**config.mk**
```make
export PLATFORM = ihp-sg13g2
export DESIGN_NAME = dpa_sub_seq_flat
export DESIGN_NICKNAME = d
export VERILOG_FILES = /design/src/rtl/dpa_pkg.sv /design/src/rtl/dpa_sub_seq_if.sv /design/src/rtl/dpa_slice.sv /design/src/rtl/dpa_sub_seq.sv /design/src/flat_wrapper.sv
export SDC_FILE = /design/constraint.sdc
export NUM_CORES = 1
export LEC_CHECK = 0
export ABC_AREA = 1
export BUFFER_PORTS_ARGS = -buffer_cell sg13g2_buf_4
export CAP_MARGIN = 40
export CORE_MARGIN = 20
export CORE_UTILIZATION = 40
export DETAILED_ROUTE_END_ITERATION = 8
export PLACE_DENSITY = 0.62
export SYNTH_ARGS = -nofsm -noshare
export SYNTH_HDL_FRONTEND = slang
export SYNTH_SLANG_ARGS = --single-unit
```
**constraint.sdc**
```tcl
create_clock -name clk -period 7.8 [get_ports clk]
set_clock_uncertainty 0.05 [all_clocks]
set_input_delay 0.39 -clock clk [delete_from_list [all_inputs] [get_ports clk]]
set_output_delay 0.39 -clock clk [all_outputs]
set_load 0.05 [all_outputs]
```
**src/rtl/dpa_pkg.sv**
```systemverilog
// dpa_pkg: shared types and defaults for the sequential slice subtractor.
// Holds the controller state encoding, default widths and the slice-index width helper.
package dpa_pkg;

    localparam int unsigned DefaultN = 64;
    localparam int unsigned DefaultW = 16;

    typedef enum logic [1:0] {
        StIdle,
        StCalc,
        StFix,
        StDone
    } dpa_state_e;

    // Slice index width: $clog2(N/W), but never narrower than one bit.
    function automatic int unsigned dpa_kw(input int unsigned n, input int unsigned w);
        int unsigned lg;
        lg = $clog2(n / w);
        return (lg < 1) ? 1 : lg;
    endfunction

endpackage

```
**src/rtl/dpa_sub_seq_if.sv**
```systemverilog
// dpa_sub_seq_if: operand/result handshake bundle for dpa_sub_seq.
// master = operand producer / result consumer, slave = the subtractor.
interface dpa_sub_seq_if #(
    parameter int unsigned N = 64
);
    logic         in_valid;
    logic         in_ready;
    logic [N-1:0] a;
    logic [N-1:0] b;
    logic         bin;
    logic         signed_en;
    logic         out_valid;
    logic         out_ready;
    logic [N-1:0] diff;
    logic         bout;
    logic         negative_flag;
    logic         overflow_flag;
    logic         zero_flag;

    modport master (
        output in_valid, a, b, bin, signed_en, out_ready,
        input  in_ready, out_valid, diff, bout, negative_flag, overflow_flag, zero_flag
    );

    modport slave (
        input  in_valid, a, b, bin, signed_en, out_ready,
        output in_ready, out_valid, diff, bout, negative_flag, overflow_flag, zero_flag
    );

endinterface

```
**src/rtl/dpa_slice.sv**
```systemverilog
// dpa_slice: combinational W-bit precompute / carry-select adder.
// Both candidate sums (carry-in 0 and 1) are formed up front; cin only picks one.
module dpa_slice #(
    parameter int unsigned W = 16
) (
    input  logic [W-1:0] x,
    input  logic [W-1:0] y,
    input  logic         cin,
    output logic [W-1:0] s,
    output logic         cout
);
    logic [W:0] sum0;
    logic [W:0] sum1;

    // Precompute both outcomes, then select by the incoming carry.
    always_comb begin
        sum0 = {1'b0, x} + {1'b0, y};
        sum1 = {1'b0, x} + {1'b0, y} + (W+1)'(1);
        s    = cin ? sum1[W-1:0] : sum0[W-1:0];
        cout = cin ? sum1[W] : sum0[W];
    end

endmodule

```
**src/rtl/dpa_sub_seq.sv**
```systemverilog
// dpa_sub_seq: sequential a - b - bin, one W-bit slice per cycle behind valid/ready.
// Optional feature macro MAG_OUT_EN: adds a FIX cycle that turns a negative signed
// result into its magnitude (flags still describe the raw two's-complement result).
module dpa_sub_seq
    import dpa_pkg::*;
#(
    parameter int unsigned N = DefaultN,
    parameter int unsigned W = DefaultW
) (
    input  logic          clk,
    input  logic          rst,
    dpa_sub_seq_if.slave  bus
);
    localparam int unsigned NS = N / W;
    localparam int unsigned KW = dpa_kw(N, W);

    if (N % W != 0) begin : g_bad_width
        $error("dpa_sub_seq: N must be a multiple of W");
    end

    dpa_state_e    state_q;
    logic [N-1:0]  a_q;
    logic [N-1:0]  b_q;
    logic          signed_q;
    logic [KW-1:0] k_q;
    logic          carry_q;
    logic [N-1:0]  diff_q;
    logic          bout_q;
    logic          neg_q;
    logic          ovf_q;
    logic          in_ready_q;
    logic          out_valid_q;

    logic [W-1:0]  slice_x;
    logic [W-1:0]  slice_y;
    logic [W-1:0]  slice_s;
    logic          slice_cout;
    logic [N-1:0]  r_full;
    logic          last_slice;

    // Select the current slice; subtraction is a + ~b + carry, carry seeded with ~bin.
    always_comb begin
        slice_x            = a_q[k_q*W +: W];
        slice_y            = ~b_q[k_q*W +: W];
        r_full             = diff_q;
        r_full[k_q*W +: W] = slice_s;
        last_slice         = (k_q == KW'(NS - 1));
    end

    dpa_slice #(
        .W (W)
    ) u_slice (
        .x    (slice_x),
        .y    (slice_y),
        .cin  (carry_q),
        .s    (slice_s),
        .cout (slice_cout)
    );

    // Controller and datapath registers; all outputs are registered here.
    always_ff @(posedge clk or posedge rst) begin
        if (rst) begin
            state_q     <= StIdle;
            a_q         <= '0;
            b_q         <= '0;
            signed_q    <= 1'b0;
            k_q         <= '0;
            carry_q     <= 1'b0;
            diff_q      <= '0;
            bout_q      <= 1'b0;
            neg_q       <= 1'b0;
            ovf_q       <= 1'b0;
            in_ready_q  <= 1'b1;
            out_valid_q <= 1'b0;
        end else begin
            case (state_q)
                StIdle: begin
                    if (bus.in_valid) begin
                        a_q        <= bus.a;
                        b_q        <= bus.b;
                        signed_q   <= bus.signed_en;
                        carry_q    <= ~bus.bin;
                        k_q        <= '0;
                        in_ready_q <= 1'b0;
                        state_q    <= StCalc;
                    end
                end
                StCalc: begin
                    diff_q[k_q*W +: W] <= slice_s;
                    carry_q            <= slice_cout;
                    k_q                <= last_slice ? '0 : k_q + KW'(1);
                    if (last_slice) begin
                        // Flags come from the raw result; the final carry never propagates further.
                        bout_q <= ~slice_cout;
                        neg_q  <= signed_q & r_full[N-1];
                        ovf_q  <= signed_q ? ((a_q[N-1] ^ b_q[N-1]) & (r_full[N-1] ^ a_q[N-1]))
                                           : ~slice_cout;
`ifdef MAG_OUT_EN
                        state_q <= StFix;
`else
                        state_q     <= StDone;
                        out_valid_q <= 1'b1;
`endif
                    end
                end
`ifdef MAG_OUT_EN
                StFix: begin
                    if (signed_q && diff_q[N-1]) begin
                        diff_q <= ~diff_q + N'(1);
                    end
                    state_q     <= StDone;
                    out_valid_q <= 1'b1;
                end
`endif
                StDone: begin
                    if (bus.out_ready) begin
                        out_valid_q <= 1'b0;
                        in_ready_q  <= 1'b1;
                        state_q     <= StIdle;
                    end
                end
                default: begin
                    state_q     <= StIdle;
                    in_ready_q  <= 1'b1;
                    out_valid_q <= 1'b0;
                end
            endcase
        end
    end

    assign bus.in_ready      = in_ready_q;
    assign bus.out_valid     = out_valid_q;
    assign bus.diff          = diff_q;
    assign bus.bout          = bout_q;
    assign bus.negative_flag = neg_q;
    assign bus.overflow_flag = ovf_q;
    assign bus.zero_flag     = (diff_q == '0);

endmodule
```
**src/flat_wrapper.sv**
```systemverilog
// flat-port wrapper written by rule: the top's interface ports become plain ports
module dpa_sub_seq_flat import dpa_pkg::*;
#(
    parameter int unsigned N = DefaultN,
    parameter int unsigned W = DefaultW
)
  (clk, rst, bus_in_valid, bus_a, bus_b, bus_bin, bus_signed_en, bus_out_ready, bus_in_ready, bus_out_valid, bus_diff, bus_bout, bus_negative_flag, bus_overflow_flag, bus_zero_flag);
  dpa_sub_seq_if #(.N(N)) bus_i ();
  input  logic clk;
  input  logic rst;
  input wire logic [$bits(bus_i.in_valid)-1:0] bus_in_valid;
  input wire logic [$bits(bus_i.a)-1:0] bus_a;
  input wire logic [$bits(bus_i.b)-1:0] bus_b;
  input wire logic [$bits(bus_i.bin)-1:0] bus_bin;
  input wire logic [$bits(bus_i.signed_en)-1:0] bus_signed_en;
  input wire logic [$bits(bus_i.out_ready)-1:0] bus_out_ready;
  output wire logic [$bits(bus_i.in_ready)-1:0] bus_in_ready;
  output wire logic [$bits(bus_i.out_valid)-1:0] bus_out_valid;
  output wire logic [$bits(bus_i.diff)-1:0] bus_diff;
  output wire logic [$bits(bus_i.bout)-1:0] bus_bout;
  output wire logic [$bits(bus_i.negative_flag)-1:0] bus_negative_flag;
  output wire logic [$bits(bus_i.overflow_flag)-1:0] bus_overflow_flag;
  output wire logic [$bits(bus_i.zero_flag)-1:0] bus_zero_flag;
  assign bus_i.in_valid = bus_in_valid;
  assign bus_i.a = bus_a;
  assign bus_i.b = bus_b;
  assign bus_i.bin = bus_bin;
  assign bus_i.signed_en = bus_signed_en;
  assign bus_i.out_ready = bus_out_ready;
  assign bus_in_ready = bus_i.in_ready;
  assign bus_out_valid = bus_i.out_valid;
  assign bus_diff = bus_i.diff;
  assign bus_bout = bus_i.bout;
  assign bus_negative_flag = bus_i.negative_flag;
  assign bus_overflow_flag = bus_i.overflow_flag;
  assign bus_zero_flag = bus_i.zero_flag;
  dpa_sub_seq #(.N(N), .W(W)) u_core (.clk(clk), .rst(rst), .bus(bus_i));
endmodule
```
-- Yosys cells after proc, flatten, opt, wreduce, memory -nomap -nowiden
Cells that the tools add are included.
- output and inout port bits: 70
- logic and storage cells: 63
- register bits: 203
- input port bits: 134
- reduce and logical (&&, ||, !) cells: 9
- add/sub/neg operators: 4
- bitwise logic cells: 9
- equality and inequality tests: 6
- muxes and demuxes: 19
- shifts and indexed selects: 4
- operators with widths (kind ; number):
    64-bit by 7-bit indexed part select with 16-bit output ; 2
    64-bit bitwise mux ; 1
    64-bit logical NOT ; 1
    16-bit by 34-bit variable shift with 64-bit output (first input constant) ; 1
    16-bit by 34-bit indexed part select with 64-bit output ; 1
    6-bit negation with 34-bit output ; 1
    16-bit by 16-bit adder with 17-bit output ; 1
    17-bit by 1-bit adder with 17-bit output (second input constant) ; 1
    16-bit two-way mux ; 1
    16-bit inverter ; 1
    2-bit two-way mux ; 5
    3-bit AND reduction ; 3
    1-bit two-way mux ; 7
    1-bit case mux with 3 select lines ; 2
    2-bit case mux with 3 select lines ; 1
    2-bit AND reduction ; 3
    2-bit == test (second input constant) ; 2
    2-bit != test (second input constant) ; 2
    1-bit inverter ; 4
    2-bit case mux with 2 select lines ; 1
    2-bit by 1-bit adder with 2-bit output (second input constant) ; 1
    1-bit AND ; 2
    2-bit by 1-bit == test with 1-bit output (second input constant) ; 1
    2-bit logical NOT ; 1
    other kinds (4) ; 5

-- Longest topological paths before layout
- depth in word-level cells: 10
- depth in mapped cells: 34
- gate-level depth less buffers: 33

-- Hierarchy
From an unflattened synthesis, not the netlist that was laid out.
- cells, all modules: 940
- area, all modules: 17776.3 um2
- by module, submodules not included (module ; sequential area each (um2) ; cells an instance ; instances ; area each (um2)):
    dpa_sub_seq ; 9944.7 ; 785 ; 1 ; 16270.3
    dpa_slice ; 0.0 ; 155 ; 1 ; 1506.0

-- Least setup slack after synthesis
Ideal clock, no wire load.
- path kind: reg2reg
- from: reg u_core.k_q[1]
- to: reg u_core.ovf_q (netlist: u_core.bus.overflow_flag)
- period minus slack after synthesis: 2.457 ns
- data required time: 7.631 ns
- path buffers: 2
- cell stages (with the launch flop): 33
- setup time: 0.119 ns
- setup slack: 5.343 ns
- data arrival time: 2.288 ns
- cell sequence: dfrbpq_1 -> buf_16 -> nor2_2 -> buf_8 -> nand2_2 -> o21ai_1 -> nor2_2 -> xnor2_1 -> nand2_2 -> nand2_2 -> nand2_2 -> nand2_2 -> nand3_1 -> nand2_2 -> nand3_1 -> nand2_2 -> xnor2_1 -> nand2_2 -> nor2_2 -> inv_2 -> nor2_2 -> inv_2 -> nor2_2 -> inv_2 -> nor2_2 -> nand2_2 -> nor2_2 -> nand2_1 -> nand3_1 -> nand3_1 -> nand2_1 -> nand2_2 -> nand2_2
- word-level cells in the longest chain between the ends: 10
- elaborated cells on any way between the ends: 17
- those cells by class: 3 x add/sub; 1 x eq/ne; 4 x shift; 4 x mux; 4 x bitwise; 1 x reduce/logical
- RTL lines (what ; RTL line ; source):
    start: declaration ; dpa_sub_seq.sv:25 ; logic [KW-1:0] k_q;
    start signal: assignment ; dpa_sub_seq.sv:91 ; k_q <= last_slice ? '0 : k_q + KW'(1);
    64-bit by 7-bit indexed part select with 16-bit output ; dpa_sub_seq.sv:44 ; slice_y = ~b_q[k_q*W +: W];
    16-bit inverter ; dpa_sub_seq.sv:44 ;
    16-bit by 16-bit adder with 17-bit output ; dpa_slice.sv:17, dpa_slice.sv:18 ;
    17-bit by 1-bit adder with 17-bit output ; dpa_slice.sv:18 ; sum1 = {1'b0, x} + {1'b0, y} + (W+1)'(1);
    16-bit two-way mux ; dpa_slice.sv:19 ; s = cin ? sum1[W-1:0] : sum0[W-1:0];
    16-bit by 34-bit indexed part select with 64-bit output ; dpa_sub_seq.sv:46 ; r_full[k_q*W +: W] = slice_s;
    64-bit bitwise mux ; dpa_sub_seq.sv:46 ;
    1-bit XOR ; dpa_sub_seq.sv:96 ; ovf_q <= signed_q ? ((a_q[N-1] ^ b_q[N-1]) & (r_full[N-1] ^ a_q[N-1]))
    1-bit AND ; dpa_sub_seq.sv:96 ;
    1-bit two-way mux ; dpa_sub_seq.sv:96 ;
    end signal: assignment ; dpa_sub_seq.sv:96 ;
    end: declaration ; dpa_sub_seq.sv:30 ; logic ovf_q;
Parallel ways exist; a longest one is shown, timed or not.
A chain may end at the register's enable or synchronous reset.

-- Final worst setup path
- from: reg u_core.k_q[0]
- to: reg u_core.ovf_q (netlist: u_core.bus.overflow_flag)
The elaborated chain is that of the path after synthesis.

==> flow_metrics.tcl <==
set metrics [dict create \
    drt-vias-per-instance 5.92 \
    die_x_um 248 \
    clk_latency_ns 0.30 \
    place_congestion 0.564 \
    wl_metal3_um 18700 \
    grt_remaining_overflow 0 \
    clockBufferDepth 3 \
    finalMaxSlewViolations 0 \
    wl_per_cell_um 31.3 \
    io_pins 204 \
    postRouteAntennaNets 0 \
    synthesis.nets 1043 \
    cts.clk_slew.worst_paths_ns 0.03 \
    drtIter0Drc 286 \
    crit_path_start_kind "flip-flop" \
    cts_inserted_buffers 31 \
    rr_startpoint "u_core.k_q[0]$_DFFE_PP0P_" \
    drv_fanout 0 \
    synth-seq-cells 203 \
    status "finished clean" \
    post_cts_resize_count 0 \
    worst_pin_slew_ns 0.394 \
    vias 7056 \
    wl_metal2_um 18300 \
    syn_area_per_cell_sq_um 19.1 \
    drt-pass1-iter-count 4 \
    antenna_found_initial 0 \
    tapCellCount 0 \
    cp.arrival_ns 3.06 \
    cts_sinks 203 \
    synthTopCellsByArea "dfrbpq_1 (57%), mux2_1 (13%), nor2_1 (4.4%)" \
    postCtsSetupBuffers 0 \
    setup_tns_ns 0 \
    min_period_over_period_pct 37.6 \
    critPathLaunch "u_core.k_q[0]$_DFFE_PP0P_" \
    row_count 54 \
    cp_slowest_stage_delay_ns 0.30 \
    finalCriticalPeriod_ns 2.93 \
    grt_pass1_wl_um 56000 \
    dp.cells 1157 \
    synth_top_flop_cell "dfrbpq_1" \
    wl_metal4_um 221 \
    maxCapViolCount 0 \
    yosys.area.top_type "dfrbpq_1" \
    fillers 2307 \
    cp_top_family "simple AND/OR/NAND/NOR gates" \
    remaining_drc_errors 0 \
    setup_viol 0 \
    critPathSlowestCell "dfrbpq_1" \
    start_util_pct 40.8 \
    syn_area_sq_um 17300 \
    cts_root_buf "buf_8" \
    synthCells 909 \
    cts_tree "done" \
    yosysWarnings 1 \
    post-place-ws_ns 4.89 \
    hold_viol_final 0 \
    drive_gt1_share_pct 24.1 \
    rsz0062_at_grt "false" \
    worstPathBufferInverterCount 7 \
    io_buffers 203 \
    die_y_um 248 \
    crit_top_cell "nor2_2" \
    nets 1324 \
    worstSetupPathType "flip-flop to flip-flop" \
    grt_pass1_vias 7846 \
    crit_path_max_fanout 8 \
    design.core.area_sq_um 42400 \
    fmax_mhz 341 \
    finalWirelength_um 37300 \
    grt_start_max_net_pins 9 \
    slew_headroom_pct 84.3 \
    hp-class "primary input to flip-flop" \
    synth_top_area_share_pct 57.4 \
    synth_cell_type_count 30 \
    final_cells 1191 \
    syn2layout_area_growth_pct 26.3 \
    postCtsHoldBufs 0 \
    endpoint_kind "flip-flop" \
    die-area_sq_um 61600 \
    num_antenna_cells 0 \
    grt_usage_pct 7.98 \
    htreeDepth 2 \
    worst_slack_ns 4.87 \
    yosysSeqAreaShare_pct 57.4 \
    hpwlAfterDp_um 30400 \
    crit_required_ns 7.93 \
    hold_path_startpoint "bus_b[50]" \
]
[cell usage in the layout (no fill, tap or decap), types with 22 or more instances in the layout]
| master | netlist | layout |
|---|---|---|
| buf_4 | 1 | 203 |
| dfrbpq_1 | 203 | 203 |
| mux2_1 | 120 | 120 |
| buf_1 | 36 | 88 |
| inv_1 | 47 | 47 |
| nand2_1 | 98 | 98 |
| buf_16 | 2 | 29 |
| a21oi_1 | 84 | 84 |
| nor2_1 | 106 | 106 |
| nand2_2 | 27 | 27 |
| a22oi_1 | 45 | 45 |
| nand3_1 | 22 | 22 |
[metrics by stage]
step	utilization, %	area [sq um]	hold WS (ns)
6_report	51.6	21900	0.227
5_1_grt	51.6	21900	0.195
4_1_cts	51.6	21900	0.206
3_5_place_dp	48.2	20500	0.235
3_3_place_gp	48.2	20500	0.231
2_1_floorplan	-	17300	0.216
[layer usage]
metal   part of all wire [%]  GRT usage [%]
Metal3                    50           14.4
Metal2                    49           17.8
Metal5                     0              0
Metal4                  0.59              0
[state kept, by name, indices dropped and copies added, names as in the netlist]
register                  cells
u_core.a_q                   64
u_core.carry_q                1
u_core.state_q                2
u_core.bus.negative_flag      1
u_core.bus.out_valid          1
u_core.signed_q               1
u_core.bus.in_ready           1
u_core.k_q                    2
u_core.bus.bout               1
u_core.bus.diff              64
u_core.bus.overflow_flag      1
u_core.b_q                   64
[tightest hold or removal path: cells and delay by family]
family / cells / cell delay (ns)
buffers and inverters: 1 / 0.06
and+or+nand+nor: 1 / 0.06
AOI/OAI and AO/OA: 1 / 0.03
[final cells by class]
cell class | count | area [sq um] | area share, %
Timing Repair Buffer | 291 | 3590 | 16.4
Inverter | 53 | 310 | 1.42
Clock buffer | 34 | 1430 | 6.55
Sequential cell | 203 | 9940 | 45.4
Multi-Input combinational cell | 610 | 6610 | 30.2
[synthesized netlist by cell type (4+ instances only)]
master and n:
a21oi_1 84, buf_8 4, nand2_2 27, nand2_1 98, nor2_2 14, nor2_1 106
nand2b_1 5, o21ai_1 15, mux2_1 120, inv_2 5, xor2_1 9, dfrbpq_1 203
xnor2_1 14, nand4_1 4, and2_1 6, buf_1 36, inv_1 47, nor2b_1 12
nand3_1 22, a22oi_1 45, nor4_1 17
[final timing paths]
path                       slack, ns                              endpoint  depth (start not counted)
setup / recovery                4.87  u_core.bus.overflow_flag$_DFFE_PP0P_                         31
hold reg to reg                 0.24            u_core.b_q[58]$_DFFE_PP0P_                          2
setup reg to reg                4.87  u_core.bus.overflow_flag$_DFFE_PP0P_                         31
hold / removal                  0.23            u_core.b_q[50]$_DFFE_PP0P_                          3
max in group asynchronous       6.19            u_core.b_q[36]$_DFFE_PP0P_                          7
min in group asynchronous       0.34       u_core.bus.diff[62]$_DFFE_PP0P_                          2
[logic make-up after synthesis]
group | Yosys count | share of synthesized area (%)
compound gates | 149 | 8.40
xor+xnor | 23 | 1.93
simple gates | 318 | 15.2
mux | 120 | 12.6
flops | 203 | 57.4
buf+inv | 96 | 4.45
Power is left out: the tool's default activity adds up to more than one toggle a clock period on the data nets, which glitch-free logic cannot reach.
